The PDK used here is IHP SG13G2 with a modified .lib file: the timing, capacitance and power values were changed, while the .lef, .gds and wire RC files are unchanged. All results below are for the modified .lib, and differ from what the original PDK gives.

==> config.mk <==
export PLATFORM = ihp-sg13g2
export DESIGN_NAME = ex_muldiv_sequencer
export DESIGN_NICKNAME = d
export VERILOG_FILES = /design/src/rtl/ex_muldiv_sequencer.sv
export SDC_FILE = /design/constraint.sdc
export NUM_CORES = 1
export LEC_CHECK = 0
export BUFFER_PORTS_ARGS = -buffer_cell sg13g2_buf_2
export CAP_MARGIN = 5
export CORE_ASPECT_RATIO = 1.25
export CORE_MARGIN = 35
export CORE_UTILIZATION = 45
export DETAILED_ROUTE_END_ITERATION = 10
export LIB_FILES = /design/modified/sg13g2_stdcell_typ_1p20V_25C.lib
export SYNTH_ARGS = -nofsm -noshare
export SYNTH_HDL_FRONTEND = slang
export SYNTH_SLANG_ARGS = --single-unit
==> constraint.sdc <==
create_clock -name clk -period 4.6 [get_ports clk]
set_input_delay 0.23 -clock clk [delete_from_list [all_inputs] [get_ports clk]]
set_output_delay 0.23 -clock clk [all_outputs]
set_load 0.03 [all_outputs]
==> src/rtl/ex_muldiv_sequencer.sv <==
// Iterative RV32M multiply/divide unit beside the EX-stage ALU: radix-2 shift-add multiply,
// restoring divide, sign fix-up, and a pipeline stall request while an op is in flight.
module ex_muldiv_sequencer #(
    parameter int WIDTH = 32
) (
    input  logic             clk,
    input  logic             rst_n,
    input  logic             start,
    input  logic [2:0]       op,
    input  logic [WIDTH-1:0] a,
    input  logic [WIDTH-1:0] b,
    input  logic             flush,
    output logic             stall_req,
    output logic             busy,
    output logic             done,
    output logic [WIDTH-1:0] result
);

    localparam int CW = $clog2(WIDTH);

    localparam logic [2:0] OP_MUL    = 3'b000;
    localparam logic [2:0] OP_MULH   = 3'b001;
    localparam logic [2:0] OP_MULHSU = 3'b010;
    localparam logic [2:0] OP_DIV    = 3'b100;
    localparam logic [2:0] OP_REM    = 3'b110;

    typedef enum logic [1:0] {
        S_IDLE = 2'd0,
        S_CALC = 2'd1,
        S_FIX  = 2'd2,
        S_DONE = 2'd3
    } state_t;

    function automatic logic [WIDTH-1:0] neg_w(input logic [WIDTH-1:0] v);
        return ~v + WIDTH'(1);
    endfunction

    function automatic logic [2*WIDTH-1:0] neg_2w(input logic [2*WIDTH-1:0] v);
        return ~v + (2*WIDTH)'(1);
    endfunction

    state_t             state_q, state_d;
    logic [CW-1:0]      counter_q, counter_d;
    logic [2:0]         op_q, op_d;
    logic [WIDTH-1:0]   opa_q, opa_d;
    logic [WIDTH-1:0]   opb_q, opb_d;
    logic [2*WIDTH-1:0] acc_q, acc_d;
    logic [WIDTH-1:0]   rem_q, rem_d;
    logic               neg_q, neg_d;
    logic               rem_neg_q, rem_neg_d;
    logic               fix_step_q, fix_step_d;
    logic [WIDTH-1:0]   result_q, result_d;
    logic [WIDTH-1:0]   prev_result_q, prev_result_d;

    logic               a_signed_s, b_signed_s, sa_s, sb_s;
    logic [WIDTH-1:0]   mag_a_s, mag_b_s;
    logic               div_zero_s, div_ovf_s, special_s;
    logic [WIDTH-1:0]   special_val_s;
    logic [WIDTH:0]     mul_sum_s;
    logic [WIDTH:0]     div_shift_s, div_diff_s;
    logic [2*WIDTH-1:0] signed_acc_s;
    logic [WIDTH-1:0]   fin_s;
    logic               stall_s;

    // Operand decode at acceptance: signedness, magnitudes, and the divide corner cases.
    always_comb begin
        a_signed_s = (op == OP_MULH) || (op == OP_MULHSU) || (op == OP_DIV) || (op == OP_REM);
        b_signed_s = (op == OP_MULH) || (op == OP_DIV) || (op == OP_REM);
        sa_s       = a_signed_s & a[WIDTH-1];
        sb_s       = b_signed_s & b[WIDTH-1];
        mag_a_s    = sa_s ? neg_w(a) : a;
        mag_b_s    = sb_s ? neg_w(b) : b;
        div_zero_s = op[2] && (b == {WIDTH{1'b0}});
        div_ovf_s  = op[2] && !op[0] && (a == {1'b1, {(WIDTH-1){1'b0}}}) && (b == {WIDTH{1'b1}});
        special_s  = div_zero_s || div_ovf_s;
        if (div_zero_s) begin
            special_val_s = op[1] ? a : {WIDTH{1'b1}};
        end else begin
            special_val_s = op[1] ? {WIDTH{1'b0}} : {1'b1, {(WIDTH-1){1'b0}}};
        end
    end

    // One iteration of shift-add multiply or restoring divide, plus the sign fix-up value.
    always_comb begin
        mul_sum_s    = {1'b0, acc_q[2*WIDTH-1:WIDTH]} + (acc_q[0] ? {1'b0, opa_q} : {(WIDTH+1){1'b0}});
        div_shift_s  = {rem_q, acc_q[WIDTH-1]};
        div_diff_s   = div_shift_s - {1'b0, opb_q};
        signed_acc_s = neg_q ? neg_2w(acc_q) : acc_q;
        case (op_q)
            3'b000:  fin_s = signed_acc_s[WIDTH-1:0];
            3'b001,
            3'b010,
            3'b011:  fin_s = signed_acc_s[2*WIDTH-1:WIDTH];
            3'b100,
            3'b101:  fin_s = signed_acc_s[WIDTH-1:0];
            default: fin_s = rem_neg_q ? neg_w(rem_q) : rem_q;
        endcase
    end

    // Sequencer next-state, datapath register updates and stall request.
    always_comb begin
        state_d       = state_q;
        counter_d     = counter_q;
        op_d          = op_q;
        opa_d         = opa_q;
        opb_d         = opb_q;
        acc_d         = acc_q;
        rem_d         = rem_q;
        neg_d         = neg_q;
        rem_neg_d     = rem_neg_q;
        fix_step_d    = fix_step_q;
        result_d      = result_q;
        prev_result_d = prev_result_q;
        stall_s       = 1'b0;
        case (state_q)
            S_IDLE: begin
                stall_s = start & ~flush;
                if (start && !flush) begin
                    op_d       = op;
                    opa_d      = mag_a_s;
                    opb_d      = mag_b_s;
                    neg_d      = sa_s ^ sb_s;
                    rem_neg_d  = sa_s;
                    counter_d  = {CW{1'b0}};
                    fix_step_d = 1'b0;
                    rem_d      = {WIDTH{1'b0}};
                    // Divide shifts the dividend out of the low half; multiply shifts the multiplier.
                    acc_d      = {{WIDTH{1'b0}}, (op[2] ? mag_a_s : mag_b_s)};
                    if (special_s) begin
                        prev_result_d = result_q;
                        result_d      = special_val_s;
                        state_d       = S_DONE;
                    end else begin
                        state_d = S_CALC;
                    end
                end else begin
                    state_d = S_IDLE;
                end
            end
            S_CALC: begin
                stall_s = 1'b1;
                if (flush) begin
                    state_d = S_IDLE;
                end else begin
                    if (op_q[2]) begin
                        if (!div_diff_s[WIDTH]) begin
                            rem_d = div_diff_s[WIDTH-1:0];
                        end else begin
                            rem_d = div_shift_s[WIDTH-1:0];
                        end
                        acc_d = {acc_q[2*WIDTH-1:WIDTH], acc_q[WIDTH-2:0], ~div_diff_s[WIDTH]};
                    end else begin
                        acc_d = {mul_sum_s, acc_q[WIDTH-1:1]};
                    end
                    if (counter_q == CW'(WIDTH-1)) begin
                        state_d    = S_FIX;
                        fix_step_d = 1'b0;
                    end else begin
                        counter_d = counter_q + CW'(1);
                    end
                end
            end
            S_FIX: begin
                stall_s = 1'b1;
                if (flush) begin
                    state_d = S_IDLE;
                end else if (!fix_step_q) begin
                    acc_d      = {{WIDTH{1'b0}}, fin_s};
                    fix_step_d = 1'b1;
                end else begin
                    prev_result_d = result_q;
                    result_d      = acc_q[WIDTH-1:0];
                    state_d       = S_DONE;
                end
            end
            S_DONE: begin
                stall_s = 1'b0;
                state_d = S_IDLE;
                // A flushed op must not leave its value behind.
                if (flush) begin
                    result_d = prev_result_q;
                end else begin
                    result_d = result_q;
                end
            end
            default: begin
                state_d = S_IDLE;
            end
        endcase
    end

    // State and datapath registers with asynchronous clear.
    always_ff @(posedge clk or negedge rst_n) begin
        if (!rst_n) begin
            state_q       <= S_IDLE;
            counter_q     <= {CW{1'b0}};
            op_q          <= 3'b000;
            opa_q         <= {WIDTH{1'b0}};
            opb_q         <= {WIDTH{1'b0}};
            acc_q         <= {(2*WIDTH){1'b0}};
            rem_q         <= {WIDTH{1'b0}};
            neg_q         <= 1'b0;
            rem_neg_q     <= 1'b0;
            fix_step_q    <= 1'b0;
            result_q      <= {WIDTH{1'b0}};
            prev_result_q <= {WIDTH{1'b0}};
        end else begin
            state_q       <= state_d;
            counter_q     <= counter_d;
            op_q          <= op_d;
            opa_q         <= opa_d;
            opb_q         <= opb_d;
            acc_q         <= acc_d;
            rem_q         <= rem_d;
            neg_q         <= neg_d;
            rem_neg_q     <= rem_neg_d;
            fix_step_q    <= fix_step_d;
            result_q      <= result_d;
            prev_result_q <= prev_result_d;
        end
    end

    assign stall_req = stall_s;
    assign busy      = (state_q != S_IDLE);
    assign done      = (state_q == S_DONE) && !flush;
    assign result    = result_q;

endmodule

==> ihp-sg13g2_excerpts/config.mk <==
# Excerpt of ihp-sg13g2/config.mk
# A value set with ?= is a default, which the design's own settings replace.
export DONT_USE_CELLS += \
sg13g2_lgcp_1 \
sg13g2_sighold \
sg13g2_slgcp_1 \
sg13g2_dfrbp_2
export IO_PLACER_V ?= Metal2
export IO_PLACER_H ?= Metal3
export MIN_ROUTING_LAYER    ?= Metal2
export MAX_ROUTING_LAYER    ?= Metal5
==> ihp-sg13g2_excerpts/tech.lef <==
# Excerpt of ihp-sg13g2/lef/sg13g2_tech.lef
LAYER Metal2
  TYPE ROUTING ;
  DIRECTION VERTICAL ;
  PITCH 0.48 ;
  WIDTH 0.20 ;
END Metal2
LAYER Metal3
  TYPE ROUTING ;
  DIRECTION HORIZONTAL ;
  PITCH 0.42 ;
  WIDTH 0.20 ;
END Metal3
LAYER Metal4
  TYPE ROUTING ;
  DIRECTION VERTICAL ;
  PITCH 0.48 ;
  WIDTH 0.20 ;
END Metal4
LAYER Metal5
  TYPE ROUTING ;
  DIRECTION HORIZONTAL ;
  PITCH 0.42 ;
  WIDTH 0.20 ;
END Metal5
# Excerpt of ihp-sg13g2/lef/sg13g2_stdcell.lef
SITE CoreSite
  CLASS CORE ;
  SIZE 0.48 BY 3.78 ;
END CoreSite
==> ihp-sg13g2_excerpts/setRC.tcl <==
# Excerpt of ihp-sg13g2/setRC.tcl
# kohm/um and pF/um, for estimates until the routed wires are extracted.
set_layer_rc -layer Metal2 -resistance 2.53519E-03 -capacitance 1.69121E-04
set_layer_rc -layer Metal3 -resistance 1.54329E-03 -capacitance 1.82832E-04
set_layer_rc -layer Metal4 -resistance 6.31424E-04 -capacitance 1.66454E-04
set_layer_rc -layer Metal5 -resistance 6.84051E-04 -capacitance 8.57431E-05
set_wire_rc -signal -resistance 2.07259E-03 -capacitance 1.73072E-04
set_wire_rc -clock -resistance 2.48603E-03 -capacitance 1.44812E-04
==> ihp-sg13g2_excerpts/modified/cells.lib <==
/* Modified .lib (not the original IHP SG13G2 values) */
/* An excerpt, not the whole library; the values are the modified ones that the flow read. It holds,
   for a selection of cell families, the type with the most instances after synthesis of the first
   run. Some cells of the worst setup path after synthesis of the first run are included. Delay
   tables are given for some arcs of that path, cut to the rows and columns near its slews and
   loads. Where several tables fit an arc's edges, the slowest sets its delay; tables that set no
   delay on this path are left out. The other tables are samples, cut to their first index points.
   Other cells, attributes and tables are omitted. */
/* /design/modified/sg13g2_stdcell_typ_1p20V_25C.lib (modified) */
library (sg13g2_stdcell_typ_1p20V_25C) {
  delay_model : table_lookup;
  capacitive_load_unit (1,pf);
  leakage_power_unit : "1pW";
  time_unit : "1ns";
  voltage_unit : "1V";
  input_threshold_pct_fall : 50;
  input_threshold_pct_rise : 50;
  nom_voltage : 1.2;
  output_threshold_pct_fall : 50;
  output_threshold_pct_rise : 50;
  slew_lower_threshold_pct_fall : 20;
  slew_lower_threshold_pct_rise : 20;
  slew_upper_threshold_pct_fall : 80;
  slew_upper_threshold_pct_rise : 80;
  power_lut_template (POWER_7x7ds1) {
    variable_1 : input_transition_time;
    variable_2 : total_output_net_capacitance;
  }
  lu_table_template (TIMING_DELAY_7x7ds1) {
    variable_1 : input_net_transition;
    variable_2 : total_output_net_capacitance;
  }
  power_lut_template (passive_POWER_7x1ds1) {
    variable_1 : input_transition_time;
  }
  cell (sg13g2_a21oi_1) {
    area : 9.072;
    cell_leakage_power : 74.41;
    pin (Y) {
      direction : "output";
      function : "!((A1*A2)+B1)";
    }
    pin (A1) {
      direction : "input";
      capacitance : 0.00232072;
    }
    pin (A2) {
      direction : "input";
      capacitance : 0.00234811;
    }
    pin (B1) {
      direction : "input";
      capacitance : 0.00221628;
    }
  }
  cell (sg13g2_a221oi_1) {
    area : 14.5152;
    pin (Y) {
      direction : "output";
      function : "!((A1*A2)+(B1*B2)+C1)";
      timing () {
        related_pin : "A2";
        timing_sense : negative_unate;
        timing_type : combinational;
        when : "(A1 * !B1 * !B2 * !C1)";
        cell_fall (TIMING_DELAY_7x7ds1) {
          index_1 ("0.0966, 0.174, 0.3294");
          index_2 ("0.001, 0.0234");
          values ( \
            "0.0795541, 0.173395", \
            "0.100867, 0.203467", \
            "0.13298, 0.25402" \
          );
        }
      }
    }
    pin (A1) {
      direction : "input";
      capacitance : 0.00228424;
    }
    pin (A2) {
      direction : "input";
      capacitance : 0.0023119;
    }
    pin (B1) {
      direction : "input";
      capacitance : 0.00225189;
    }
    pin (B2) {
      direction : "input";
      capacitance : 0.00232585;
    }
    pin (C1) {
      direction : "input";
      capacitance : 0.00219904;
    }
  }
  cell (sg13g2_and2_1) {
    area : 9.072;
    cell_leakage_power : 77.0616;
    pin (X) {
      direction : "output";
      function : "(A*B)";
      timing () {
        related_pin : "A";
        timing_sense : positive_unate;
        timing_type : combinational;
        cell_rise (TIMING_DELAY_7x7ds1) {
          index_1 ("0.0186, 0.0966");
          index_2 ("0.001, 0.0234");
          values ( \
            "0.0636456, 0.129679", \
            "0.0945477, 0.161515" \
          );
        }
      }
    }
    pin (A) {
      direction : "input";
      capacitance : 0.00251713;
    }
    pin (B) {
      direction : "input";
      capacitance : 0.00251076;
    }
  }
  cell (sg13g2_buf_1) {
    area : 7.2576;
    cell_leakage_power : 46.3331;
    pin (X) {
      direction : "output";
      function : "A";
    }
    pin (A) {
      direction : "input";
      capacitance : 0.00194652;
    }
  }
  cell (sg13g2_buf_4) {
    area : 14.5152;
    pin (X) {
      direction : "output";
      function : "A";
      timing () {
        related_pin : "A";
        timing_sense : positive_unate;
        timing_type : combinational;
        cell_fall (TIMING_DELAY_7x7ds1) {
          index_1 ("0.0186, 0.0966");
          index_2 ("0.001, 0.0936");
          values ( \
            "0.0674402, 0.136778", \
            "0.107833, 0.178259" \
          );
        }
      }
    }
    pin (A) {
      direction : "input";
      capacitance : 0.00318385;
    }
  }
  cell (sg13g2_dfrbpq_1) {
    area : 48.9888;
    cell_leakage_power : 342.046;
    pin (Q) {
      direction : "output";
      function : "IQ";
      timing () {
        related_pin : "CLK";
        timing_sense : non_unate;
        timing_type : rising_edge;
        cell_fall (TIMING_DELAY_7x7ds1) {
          index_1 ("0.0186, 0.0966");
          index_2 ("0.001, 0.0234");
          values ( \
            "0.149656, 0.202844", \
            "0.186137, 0.239447" \
          );
        }
      }
    }
    pin (CLK) {
      direction : "input";
      capacitance : 0.00288047;
      internal_power () {
        rise_power (passive_POWER_7x1ds1) {
          index_1 ("0.0186, 0.0966, 0.174");
          values ( \
            "0.0121515, 0.0117266, 0.0117556" \
          );
        }
      }
    }
    pin (D) {
      direction : "input";
      capacitance : 0.0014764;
    }
    pin (RESET_B) {
      direction : "input";
      capacitance : 0.00529013;
    }
    ff (IQ,IQN) {
      clear : "RESET_B'";
      clocked_on : "CLK";
      next_state : "D";
    }
  }
  cell (sg13g2_inv_1) {
    area : 5.4432;
    cell_leakage_power : 39.692;
    pin (Y) {
      direction : "output";
      function : "!(A)";
      timing () {
        related_pin : "A";
        timing_sense : negative_unate;
        timing_type : combinational;
        cell_rise (TIMING_DELAY_7x7ds1) {
          index_1 ("0.0186, 0.0966");
          index_2 ("0.001, 0.0234, 0.039");
          values ( \
            "0.0275567, 0.113762, 0.171704", \
            "0.0533768, 0.170688, 0.230938" \
          );
        }
      }
    }
    pin (A) {
      direction : "input";
      capacitance : 0.00240866;
    }
  }
  cell (sg13g2_mux2_1) {
    area : 18.144;
    cell_leakage_power : 140.413;
    pin (X) {
      direction : "output";
      function : "(!S*A0)+(S*A1)";
      timing () {
        related_pin : "A0";
        timing_sense : positive_unate;
        timing_type : combinational;
        cell_rise (TIMING_DELAY_7x7ds1) {
          index_1 ("0.0186, 0.0966, 0.174");
          index_2 ("0.001, 0.0234");
          values ( \
            "0.099536, 0.188509", \
            "0.144279, 0.233672", \
            "0.174726, 0.265244" \
          );
        }
      }
    }
    pin (A0) {
      direction : "input";
      capacitance : 0.00280836;
    }
    pin (A1) {
      direction : "input";
      capacitance : 0.00291346;
    }
    pin (S) {
      direction : "input";
      capacitance : 0.00510081;
    }
  }
  cell (sg13g2_nand2_1) {
    area : 7.2576;
    cell_leakage_power : 30.0609;
    pin (Y) {
      direction : "output";
      function : "!(A*B)";
      internal_power () {
        related_pin : "B";
        rise_power (POWER_7x7ds1) {
          index_1 ("0.0186, 0.0966, 0.174");
          index_2 ("0.001, 0.0234");
          values ( \
            "0.00247441, 0.00266157", \
            "0.0022809, 0.00248889", \
            "0.00242848, 0.00241066" \
          );
        }
      }
    }
    pin (A) {
      direction : "input";
      capacitance : 0.00274163;
    }
    pin (B) {
      direction : "input";
      capacitance : 0.00282921;
    }
  }
  cell (sg13g2_nand3b_1) {
    area : 12.7008;
    pin (Y) {
      direction : "output";
      function : "!(!A_N*B*C)";
      timing () {
        related_pin : "A_N";
        timing_sense : positive_unate;
        timing_type : combinational;
        cell_fall (TIMING_DELAY_7x7ds1) {
          index_1 ("0.0186, 0.0966");
          index_2 ("0.001, 0.0234");
          values ( \
            "0.0715792, 0.201214", \
            "0.101246, 0.230899" \
          );
        }
      }
    }
    pin (A_N) {
      direction : "input";
      capacitance : 0.00211143;
    }
    pin (B) {
      direction : "input";
      capacitance : 0.00282444;
    }
    pin (C) {
      direction : "input";
      capacitance : 0.00284035;
    }
  }
  cell (sg13g2_nor2_1) {
    area : 7.2576;
    cell_leakage_power : 40.6325;
    pin (Y) {
      direction : "output";
      function : "!(A+B)";
    }
    pin (A) {
      direction : "input";
      capacitance : 0.00325353;
    }
    pin (B) {
      direction : "input";
      capacitance : 0.00312339;
    }
  }
  cell (sg13g2_nor4_2) {
    area : 21.7728;
    pin (Y) {
      direction : "output";
      function : "!(A+B+C+D)";
      timing () {
        related_pin : "D";
        timing_sense : negative_unate;
        timing_type : combinational;
        cell_rise (TIMING_DELAY_7x7ds1) {
          index_1 ("0.0186, 0.0966, 0.174");
          index_2 ("0.001, 0.0468");
          values ( \
            "0.0753417, 0.411296", \
            "0.10471, 0.442293", \
            "0.126336, 0.475332" \
          );
        }
      }
    }
    pin (A) {
      direction : "input";
      capacitance : 0.006162;
    }
    pin (B) {
      direction : "input";
      capacitance : 0.00611736;
    }
    pin (C) {
      direction : "input";
      capacitance : 0.0060691;
    }
    pin (D) {
      direction : "input";
      capacitance : 0.00592135;
    }
  }
  cell (sg13g2_o21ai_1) {
    area : 9.072;
    cell_leakage_power : 70.9184;
    pin (Y) {
      direction : "output";
      function : "!((A1+A2)*B1)";
      timing () {
        related_pin : "A2";
        timing_sense : negative_unate;
        timing_type : combinational;
        cell_rise (TIMING_DELAY_7x7ds1) {
          index_1 ("0.0186, 0.0966");
          index_2 ("0.001, 0.0234");
          values ( \
            "0.0994225, 0.367819", \
            "0.149426, 0.428386" \
          );
        }
      }
      internal_power () {
        related_pin : "B1";
        rise_power (POWER_7x7ds1) {
          index_1 ("0.0186, 0.0966, 0.174");
          index_2 ("0.001, 0.0234, 0.039");
          values ( \
            "0.00269278, 0.00350936, 0.00349724", \
            "0.00244892, 0.00313407, 0.00319603", \
            "0.00268468, 0.00290406, 0.00312087" \
          );
        }
      }
    }
    pin (A1) {
      direction : "input";
      capacitance : 0.00252866;
    }
    pin (A2) {
      direction : "input";
      capacitance : 0.00250545;
    }
    pin (B1) {
      direction : "input";
      capacitance : 0.00240722;
    }
  }
  cell (sg13g2_or2_1) {
    area : 9.072;
    cell_leakage_power : 67.788;
    pin (X) {
      direction : "output";
      function : "(A+B)";
    }
    pin (A) {
      direction : "input";
      capacitance : 0.00180219;
    }
    pin (B) {
      direction : "input";
      capacitance : 0.0016769;
    }
  }
  cell (sg13g2_or3_1) {
    area : 12.7008;
    pin (X) {
      direction : "output";
      function : "(A+B+C)";
      timing () {
        related_pin : "B";
        timing_sense : positive_unate;
        timing_type : combinational;
        cell_fall (TIMING_DELAY_7x7ds1) {
          index_1 ("0.0186, 0.0966");
          index_2 ("0.001, 0.0234");
          values ( \
            "0.147323, 0.233558", \
            "0.179713, 0.266256" \
          );
        }
      }
    }
    pin (A) {
      direction : "input";
      capacitance : 0.00189379;
    }
    pin (B) {
      direction : "input";
      capacitance : 0.00184517;
    }
    pin (C) {
      direction : "input";
      capacitance : 0.00175425;
    }
  }
  cell (sg13g2_xnor2_1) {
    area : 14.5152;
    cell_leakage_power : 118.808;
    pin (Y) {
      direction : "output";
      function : "!(A^B)";
      timing () {
        related_pin : "B";
        timing_sense : positive_unate;
        timing_type : combinational;
        when : "A";
        cell_fall (TIMING_DELAY_7x7ds1) {
          index_1 ("0.0186, 0.0966");
          index_2 ("0.001, 0.0234");
          values ( \
            "0.0640265, 0.145239", \
            "0.0925226, 0.175883" \
          );
        }
      }
    }
    pin (A) {
      direction : "input";
      capacitance : 0.00528448;
    }
    pin (B) {
      direction : "input";
      capacitance : 0.00478301;
    }
  }
}
# results with the modified .lib
# Use of the excerpt's cells after synthesis of the first run

Cells by type:

| cell                          | count | total area (µm²) |
|---|---|---|
| o21ai_1                       | 376   | 3411.1 |
| nand2_1                       | 341   | 2474.8 |
| buf_1                         | 334   | 2424.0 |
| dfrbpq_1                      | 237   | 11610.3 |
| nor2_1                        | 169   | 1226.5 |
| xnor2_1                       | 156   | 2264.4 |
| mux2_1                        | 132   | 2395.0 |
| a21oi_1                       | 105   | 952.6 |
| inv_1                         | 104   | 566.1 |
| and2_1                        | 52    | 471.7 |
| a221oi_1                      | 45    | 653.2 |
| buf_4                         | 27    | 391.9 |
| or2_1                         | 25    | 226.8 |
| or3_1                         | 14    | 177.8 |
| nand3b_1                      | 13    | 165.1 |
| nor4_2                        | 12    | 261.3 |
| types not in the excerpt (17) | 602   | 6442.9 |
| total                         | 2744  | 36115.6 |

# Cell delays on the worst setup path before layout of the first run

Ideal clock, no wire load.

Path kind: flip-flop to flip-flop
Launch clock arrival: 0.0000 ns

Arcs:

| cell          | pins     | edges        | input transition (ns) | load capacitance (pF) | cell delay (ns) |
|---|---|---|---|---|---|
| dfrbpq_1      | CLK to Q | rise to fall | 0.0000                | 0.0030                | 0.1458 |
| buf_4         | A to X   | fall to fall | 0.0198                | 0.0168                | 0.0799 |
| or4_1         | B to X   | fall to fall | 0.0302                | 0.0030                | 0.2222 |
| buf_4         | A to X   | fall to fall | 0.0486                | 0.0162                | 0.0944 |
| nor4_2        | C to Y   | fall to rise | 0.0307                | 0.0107                | 0.1857 |
| nand4_1       | B to Y   | rise to fall | 0.1848                | 0.0066                | 0.1567 |
| or4_1         | C to X   | fall to fall | 0.1188                | 0.0030                | 0.2369 |
| buf_4         | A to X   | fall to fall | 0.0492                | 0.0126                | 0.0920 |
| nor4_2        | D to Y   | fall to rise | 0.0279                | 0.0139                | 0.1736 |
| nand4_1       | D to Y   | rise to fall | 0.2178                | 0.0022                | 0.1355 |
| buf_2         | A to X   | fall to fall | 0.0711                | 0.0115                | 0.1077 |
| nand3b_1      | A_N to Y | fall to fall | 0.0351                | 0.0030                | 0.0897 |
| (+3 left out) | -        | -            | -                     | -                     | - |
| or3_1         | B to X   | fall to fall | 0.0254                | 0.0030                | 0.1580 |
| buf_4         | A to X   | fall to fall | 0.0397                | 0.0094                | 0.0847 |
| or4_1         | C to X   | fall to fall | 0.0251                | 0.0030                | 0.2028 |
| buf_4         | A to X   | fall to fall | 0.0487                | 0.0096                | 0.0896 |
| or3_1         | C to X   | fall to fall | 0.0256                | 0.0030                | 0.1404 |
| buf_4         | A to X   | fall to fall | 0.0402                | 0.0109                | 0.0860 |
| nor3_2        | C to Y   | fall to rise | 0.0263                | 0.0032                | 0.0709 |
| nor2_1        | B to Y   | rise to fall | 0.0741                | 0.0048                | 0.0590 |
| xnor2_1       | B to Y   | fall to fall | 0.0398                | 0.0024                | 0.0768 |
| o21ai_1       | A2 to Y  | fall to rise | 0.0356                | 0.0024                | 0.1266 |
| a221oi_1      | A2 to Y  | rise to fall | 0.1067                | 0.0024                | 0.0881 |
| o21ai_1       | A2 to Y  | fall to rise | 0.0634                | 0.0015                | 0.1338 |

Arrival: 3.4490 ns
Data required time: 4.4627 ns
Path slack: 1.0136 ns

# results with the modified .lib
==> results of run 1 <==
cell usage after synthesis, drive strengths merged (45+ instances only):
master,n
o21ai,376
xor2,77
nand2,341
nor3,74
dfrbpq,237
buf,398
a21oi,105
xnor2,156
nor2,170
nand3,105
nand2b,55
inv,104
mux2,132
nor2b,69
a22oi,96
and2,52
a221oi,45
cells in the final DEF (no fill, tap or decap):
cell	instances
a21o_1	25
a21oi_1	105
a221oi_1	45
a22oi_1	96
and2_1	52
and3_1	8
and4_1	7
buf_1	245
buf_16	41
buf_2	108
dfrbpq_1	237
inv_1	104
inv_4	1
mux2_1	132
nand2_1	341
nand2b_1	55
nand3_1	105
nand3b_1	13
nand4_1	25
nor2_1	169
nor2_2	1
nor2b_1	68
nor2b_2	1
nor3_1	69
nor3_2	5
nor4_1	14
nor4_2	12
o21ai_1	376
or2_1	25
or3_1	14
or4_1	9
xnor2_1	156
xor2_1	77
registers in the layout (all words and copies together) (netlist names):
signal and count:
acc_q 64, rem_neg_q 1, rem_q 32, opb_q 32
counter_q 5, state_q 2, fix_step_q 1, result 32
neg_q 1, prev_result_q 32, opa_q 32, op_q 3
cells by family after synthesis:
kind of cell    after synthesis  share of synthesized area [%]
compound gates              647                          17.65
xor+xnor                    233                          9.364
buf+inv                     502                          10.49
flops                       237                          32.15
mux                         132                          6.631
simple gates                993                          23.71
layout make-up:
type                       count  area share, %
clock inverter                 1        0.02901
timing repair buffer         353          7.350
clock buffer                  41          4.956
multi-input combinational   2005          55.21
sequential                   237          30.94
inverter                     104          1.509
per-layer routing:
metal   part of all wire [%]  up-vias  track usage (%)
Metal1                     -     9357                -
Metal2                    47     8878            22.47
Metal3                    45      951            15.27
Metal4                   7.1       30           0.3982
Metal5                  0.37        -                0
worst paths after layout:
kind                                    from                end  slack, ns  cells past startpoint
worst max-delay path                    a[0]  prev_result_q[16]       0.30                     20
worst min-delay path                   op[0]            op_q[0]       0.22                      2
worst max register to register      opb_q[0]          rem_q[20]       0.38                     19
worst min register to register  counter_q[4]       counter_q[4]       0.29                      2
max in group asynchronous              rst_n  prev_result_q[10]       2.86                      6
min in group asynchronous              rst_n           opb_q[0]       0.25                      1
critical path, stage by stage:
cell	delay [ns]
buf_2	0.15
nor4_2	0.25
nand4_1	0.28
nor4_2	0.26
nand3_1	0.26
nor4_2	0.22
nand4_1	0.26
nor3_2	0.20
nand2b_1	0.15
nor3_2	0.17
nand3b_1	0.21
nor4_2	0.18
buf_2	0.16
nand4_1	0.26
and2_1	0.16
or3_1	0.15
a21oi_1	0.11
buf_1	0.22
buf_1	0.28
mux2_1	0.28
power by group:
group          total (mW)  switching [mW]  internal [mW]
registers            3.77           0.296           3.48
logic                1.94            1.08          0.863
clock network        2.15           0.645           1.51
total                7.87            2.02           5.85
stage by stage:
step           cells  setup slack, ns
2_1_floorplan   2744            1.014
3_3_place_gp    2697          0.06955
3_5_place_dp    2697         -0.06171
4_1_cts         2739           0.2553
5_1_grt         2741         0.002057
6_report        2741           0.3031
==> results.yml, run 1 <==
status:
  status: "completed"
detailed_routing:
  drt-total-wl_um: 91250
  wl_metal4_um: 6490
  wire_per_inst_um: 33.29
  via_per_inst: 7.011
  wl_metal3_um: 41330
  drtIter0Drc: 1485
  antenna_left: 0
  drcViolationCount: 0
  vias: 19216
  drt_first_pass_iters: 5
  wl_metal2_um: 43090
yosys:
  yosys_warnings: 1
  netlist_area_sq_mm: 0.03612
  synth_cells: 2744
  ys_ff_latch: 237
  syn-num-nets: 2815
  yosys.area.top_type_share_pct: 32.15
  synth_area_per_cell_sq_um: 13.16
  synth.area.top_cells: "dfrbpq_1 32%, o21ai_1 9.4%, nand2_1 6.9%, buf_1 6.7%, mux2_1 6.6%"
  synthFlopType: "dfrbpq_1"
  synth_largest_area_cell: "dfrbpq_1"
  synth.distinct_cells: 33
  seq_area_frac_synth_pct: 32.15
cts:
  cts_num_sinks: 237
  root_buffer: "buf_16"
  cts_tree: "built"
  cts.clk_slew.worst_paths_ns: 0.03
  post-cts-setup-buffer-count: 0
  cts_resized: 0
  htreeDepth: 3
  insertion_delay_ns: 0.28
  numCtsBuffers: 39
  cts_buffer_depth: 3
  cts_hold_buf: 0
setup_path:
  cp.required_ns: 4.75
  cp_data_arrival_time_ns: 4.45
  criticalPathCategory: "in2reg"
  worst_setup_path_start_kind: "input port"
  cp-end-kind: "flop"
  critical_path.max_fanout: 8
layout:
  utilization_pct: 47.28
  area_growth_pct: 3.888
  fillCellCount: 4734
  regArea_sq_mm: 0.01161
  multi_input_area_sq_mm: 0.02072
  fin_nets: 2811
  drive_gt1_share_pct: 6.166
  fin_area_sq_mm: 0.03752
  antenna_cells: 0
grt:
  grt_pass1_wl_um: 135500
  grt_usage_pct: 9.364
  grt_overflow_total: 0
  grt_pass1_vias: 18376
  antenna_found_initial: 0
  grt_max_degree: 9
sta:
  setup_violations: 0
  final-hold-violation-count: 0
  fin_skew_ns: 0.008487
  whs_ns: 0.2200
  rsz0062_at_grt: "no"
  drv_fanout: 0
  clock.fmax_mhz: 232.7
  maxSlewViolCount: 0
  max_slew_margin_pct: 72.73
  fin_crit_ns: 4.297
  setup_tns_ns: 0
  worst_pin_slew_ns: 0.6838
  fin_crit_sh_pct: 93.41
place:
  hpwlAfterDp_um: 75230
  placed_area_sq_mm: 0.03563
  numPortBuffers: 105
  place_congestion: 0.5815
run:
  drv_cap: 0
floorplanning:
  dieArea_sq_mm: 0.1251
  taps: 0
  start_util_pct: 45.51
  fp.coreArea_sq_mm: 0.07936
  num_rows: 83
  die_h_um: 386.8
  dieWidth_um: 323.4
  top_level_ports: 106
hold_path:
  hp-class: "in2reg"
power:
  power.density_mw_per_mm2: 209.7
  p_total_mw: 7.868
  peakVddDrop_uv: 4194
  leakagePower_nw: 1798
(Power assumes the default switching activity.)
==> run 2, diff against run 1 <==
BUFFER_PORTS_ARGS = -buffer_cell sg13g2_buf_4   (was -buffer_cell sg13g2_buf_2)
# results with the modified .lib
==> results.yml, run 2 (same netlist as run 1, synthesis figures left out) <==
status:
  status: "completed"
setup_path:
  r2r_slack_ns: 0.32
  critical_path.max_fanout: 8
  cp_cell_sequence: "nor2b_2, o21ai_1, a221oi_1, or4_1, a221oi_1, nor4_2, nor3_1, nor3_1, nor3_2, o21ai_1, and3_1, o21ai_1, a22oi_1, nand2b_1, a21oi_1, buf_1, nand3_1, nand3_1"
  reg2regPathDepth: 18
  worst_path_largest_cell_delay_ns: 0.35
  rr_startpoint: "opb_q[0]"
  worst_setup_path_start_kind: "flop"
  cp_data_arrival_time_ns: 4.44
  cp-end-kind: "flop"
  timing.rr.end: "rem_q[19]"
  slowest_stage: "a21oi_1"
  criticalPathCategory: "reg2reg"
  cp.required_ns: 4.76
  crit_top_cell: "o21ai_1"
cts:
  htreeDepth: 3
  cts_num_sinks: 237
  cts_tree: "built"
  numCtsBuffers: 39
  cts.clk_slew.worst_paths_ns: 0.03
  root_buffer: "buf_16"
  cts_buffer_depth: 3
  insertion_delay_ns: 0.28
place:
  hpwlAfterDp_um: 75640
  placed_area_sq_mm: 0.03626
  numPortBuffers: 105
  place_congestion: 0.5373
  place_ws_ns: -0.1493
power:
  power_frac_seq_pct: 47.6
  clkPwrFrac_pct: 27.4
  p_sw_mw: 2.039
  power_frac_comb_pct: 25.0
  swShare_pct: 25.78
  power.density_mw_per_mm2: 207.3
  peakVddDrop_uv: 7836
  p_total_mw: 7.911
  leakagePower_nw: 1768
  p_int_mw: 5.870
layout:
  area_growth_pct: 5.656
  drive_gt1_share_pct: 6.182
  top_register: "acc_q"
  fin_nets: 2820
  largest_register_ffs: 64
  final_cell_mix: "376 x o21ai_1, 341 x nand2_1, 253 x buf_1"
  antenna_cells: 0
  mostFrequentLayoutCell: "o21ai_1"
  fin_area_sq_mm: 0.03816
  fillCellCount: 4759
floorplanning:
  fp.coreArea_sq_mm: 0.07936
  num_rows: 83
  die_h_um: 386.8
  dieArea_sq_mm: 0.1251
  taps: 0
  top_level_ports: 106
  start_util_pct: 45.51
  dieWidth_um: 323.4
grt:
  antenna_found_initial: 0
  grt_pass1_wl_um: 134000
  grt_overflow_total: 0
  grt_pass1_vias: 18053
  grt_usage_pct: 9.284
  grt_max_degree: 9
detailed_routing:
  drcViolationCount: 0
  wl_metal2_um: 43160
  via_per_inst: 6.990
  antenna_left: 0
  wl_metal3_um: 41390
  drtIter0Drc: 1357
  wl_metal4_um: 6573
  drt-total-wl_um: 91200
  vias: 19222
  drt_first_pass_iters: 5
  wire_per_inst_um: 33.16
hold_path:
  hp-class: "in2async"
sta:
  max_slew_margin_pct: 70.87
  fin_crit_sh_pct: 93.04
  worst_pin_slew_ns: 0.7303
  setup_violations: 0
  maxSlewViolCount: 0
  setup_slack_ns: 0.3201
  final-hold-violation-count: 0
  clock.fmax_mhz: 233.7
  rsz0062_at_grt: "no"
  drv_fanout: 0
  fin_crit_ns: 4.280
  fin_skew_ns: 0.006096
run:
  drv_cap: 0
-- run 2: cell types whose count changed in the layout (fill, tap and decap cells not counted), sizes merged --
cell	change
buf	+9
-- run 2: layout make-up --
| class | instances | area (sq um) | share of cell area (%) |
|---|---|---|---|
| multi-input cells | 2005 | 20720 | 54.29 |
| repair buffers | 362 | 3397 | 8.900 |
| inverters | 104 | 566.1 | 1.483 |
| flip-flops and latches | 237 | 11610 | 30.42 |
| clock inverters | 1 | 10.89 | 0.02853 |
| clock buffers | 41 | 1860 | 4.873 |
-- run 2: how the worst max path moves through the flow --
stage | slack (ns) | from | end | cells after the start
after floorplan | 1.01 | acc_q[1] | acc_q[31] | 26
final | 0.32 | opb_q[0] | rem_q[19] | 18
after global placement | -0.1 | a[0] | prev_result_q[15] | 19
after detailed placement | -0.15 | a[0] | prev_result_q[16] | 19
after CTS | 0.19 | a[0] | prev_result_q[16] | 19
after global routing | 0.008 | rem_q[0] | rem_q[19] | 18
-- run 2: power groups by stage --
stage	Sequential (mW)	Combinational, mW	Clock, mW
2_1_floorplan	3.54	1.65	0
3_3_place_gp	3.77	1.91	0
3_5_place_dp	3.78	1.93	0
4_1_cts	3.76	1.95	2.17
5_1_grt	3.80	2.15	2.25
6_report	3.77	1.98	2.17
-- run 2: stage by stage --
stage / cells / TNS, ns / hold WS, ns / utilization, %
2_1_floorplan: 2744 / 0 / 0.2653 / -
3_3_place_gp: 2704 / -2.315 / 0.2789 / 45.68
3_5_place_dp: 2704 / -4.182 / 0.2850 / 45.68
4_1_cts: 2746 / 0 / 0.1190 / 48.04
5_1_grt: 2750 / 0 / 0.1202 / 48.09
6_report: 2750 / 0 / 0.1621 / 48.09
-- run 2: per-layer routing --
| layer | track usage [%] | share of wire, % |
|---|---|---|
| Metal5 | 0 | 0.087 |
| Metal4 | 0.6952 | 7.2 |
| Metal3 | 15.03 | 45 |
| Metal2 | 22.11 | 47 |
-- run 2: critical path, delay by kind of cell, from the launching register on --
family	cells	cell delay [ns]
simple gates	10	1.77
flops	1	0.18
compound gates	7	1.90
buf+inv	1	0.31
-- run 2: repair_timing --
item | in CTS | in global routing
resized for setup | 0 | 1
setup buffers | 0 | 4
endpoints found under the setup margin | 0 | 61
hold buffers | 0 | 0
==> run 3, diff against run 2 <==
CORE_MARGIN = default   (was 35)
RECOVER_POWER = 100   (was default)
# results with the modified .lib
==> results.yml, run 3 (same netlist as run 1, synthesis figures left out) <==
sta:
  setup_tns_ns: 0
  max_slew_margin_pct: 63.36
  drv_fanout: 0
  worst_pin_slew_ns: 0.9188
  fin_crit_sh_pct: 94.70
  setup_slack_ns: 0.2439
  maxSlewViolCount: 0
  fin_skew_ns: 0.007552
  rsz0062_at_grt: "no"
  fin_crit_ns: 4.356
  clock.fmax_mhz: 229.6
  final-hold-violation-count: 0
  whs_ns: 0.2002
  setup_violations: 0
power:
  clkPwrFrac_pct: 27.4
  power_frac_comb_pct: 25.0
  p_sw_mw: 2.023
  power.density_mw_per_mm2: 208.5
  leakagePower_nw: 1782
  p_total_mw: 7.889
  swShare_pct: 25.64
  power_frac_seq_pct: 47.6
  peakVddDrop_uv: 7179
  p_int_mw: 5.865
hold_path:
  hold_start: "op[0]"
  hp-class: "in2reg"
  hold_path_end: "op_q[0]"
  min_delay_path_depth: 2
detailed_routing:
  via_per_inst: 6.996
  drcViolationCount: 0
  drtIter0Drc: 1348
  wire_per_inst_um: 32.67
  drt-total-wl_um: 89840
  vias: 19239
  drt_first_pass_iters: 5
  antenna_left: 0
setup_path:
  cp.required_ns: 4.74
  critical_path.max_fanout: 6
  timing.rr.end: "acc_q[31]"
  reg2regPathDepth: 17
  worst_setup_path_start_kind: "flop"
  cp-end-kind: "flop"
  r2r_slack_ns: 0.24
  cp_data_arrival_time_ns: 4.49
  criticalPathCategory: "reg2reg"
  rr_startpoint: "acc_q[1]"
grt:
  grt_usage_pct: 11.36
  antenna_found_initial: 0
  grt_pass1_vias: 18493
  grt_overflow_total: 0
  grt_max_degree: 9
  grt_pass1_wl_um: 133900
floorplanning:
  start_util_pct: 45.51
  num_rows: 83
  top_level_ports: 106
  dieWidth_um: 288.4
  die_h_um: 351.8
  taps: 0
  fp.coreArea_sq_mm: 0.07936
  dieArea_sq_mm: 0.1014
cts:
  htreeDepth: 3
  cts_num_sinks: 237
  cts_hold_buf: 0
  cts_tree: "built"
  root_buffer: "buf_16"
  cts_buffer_depth: 3
  insertion_delay_ns: 0.28
  cts.clk_slew.worst_paths_ns: 0.03
  numCtsBuffers: 39
layout:
  utilization_pct: 47.68
  largest_register_ffs: 64
  mostFrequentLayoutCell: "o21ai_1"
  drive_gt1_share_pct: 4.582
  area_growth_pct: 4.762
  instances_no_fill: 2750
  final_cell_mix: "376 x o21ai_1, 341 x nand2_1, 292 x buf_1"
  fin_nets: 2820
  top_register: "acc_q"
  fillCellCount: 4769
  fin_area_sq_mm: 0.03784
  antenna_cells: 0
place:
  numPortBuffers: 105
  placed_cells: 2705
  placed_area_sq_mm: 0.03627
  hpwlAfterDp_um: 74100
  place_congestion: 0.5402
  place_ws_ns: 0.1861
run:
  drv_cap: 0
status:
  status: "completed"
==> run 3: cell count changes in the layout (fill, tap and decap cells not counted) <==
cell / change
nor4_1: +4
nor4_2: -4
buf_1: +39
buf_4: -37
nor3_2: -1
nor3_1: +1
buf_2: -2
==> run 3: critical path, stage by stage, from the launching register on <==
cell	delay, ns
dfrbpq_1	0.22
or4_1	0.33
nor4_1	0.52
nand4_1	0.27
or4_1	0.33
nor4_2	0.19
nand4_1	0.16
nand3b_1	0.32
or4_1	0.37
or3_1	0.27
or4_1	0.28
or3_1	0.22
nor3_2	0.12
nor2_1	0.08
xnor2_1	0.10
o21ai_1	0.15
a221oi_1	0.12
o21ai_1	0.17
==> run 3: cell type report <==
class / count / area [sq um] / area share [%]
multi-input combinational: 2005 / 20670 / 54.62
clock inverter: 1 / 10.89 / 0.02877
sequential: 237 / 11610 / 30.68
clock buffer: 41 / 1860 / 4.915
timing repair buffer: 362 / 3124 / 8.257
inverter: 104 / 566.1 / 1.496
==> run 3: layer usage <==
layer	up-vias	wire [um]	GRT usage, %
Metal1	9385	-	-
Metal2	8974	43510	27.94
Metal3	876	40040	17.83
Metal4	4	6240	0.8710
Metal5	-	43	0
==> run 3: worst max-delay path by stage <==
stage	to	cells after the start	from	slack, ns
2_1_floorplan	acc_q[31]	26	acc_q[1]	1.01
3_5_place_dp	result[15]	19	b[0]	0.19
5_1_grt	rem_q[18]	20	rem_q[0]	0.03
3_3_place_gp	result[14]	19	b[0]	0.27
6_report	acc_q[31]	17	acc_q[1]	0.24
4_1_cts	rem_q[18]	19	opb_q[0]	0.29
==> run 3: what timing repair did <==
action                                  4_1_cts  5_1_grt
setup buffers                                 0        3
endpoints found under the setup margin        0       10
resized for setup                             0        0
==> run 3: power groups by stage <==
stage               registers [mW]  logic (mW)  clock network, mW
finish                        3.75        1.98               2.16
global route                  3.79        2.15               2.24
CTS                           3.75        1.95               2.16
detailed placement            3.77        1.94                  0
global placement              3.76        1.90                  0
floorplan                     3.54        1.65                  0
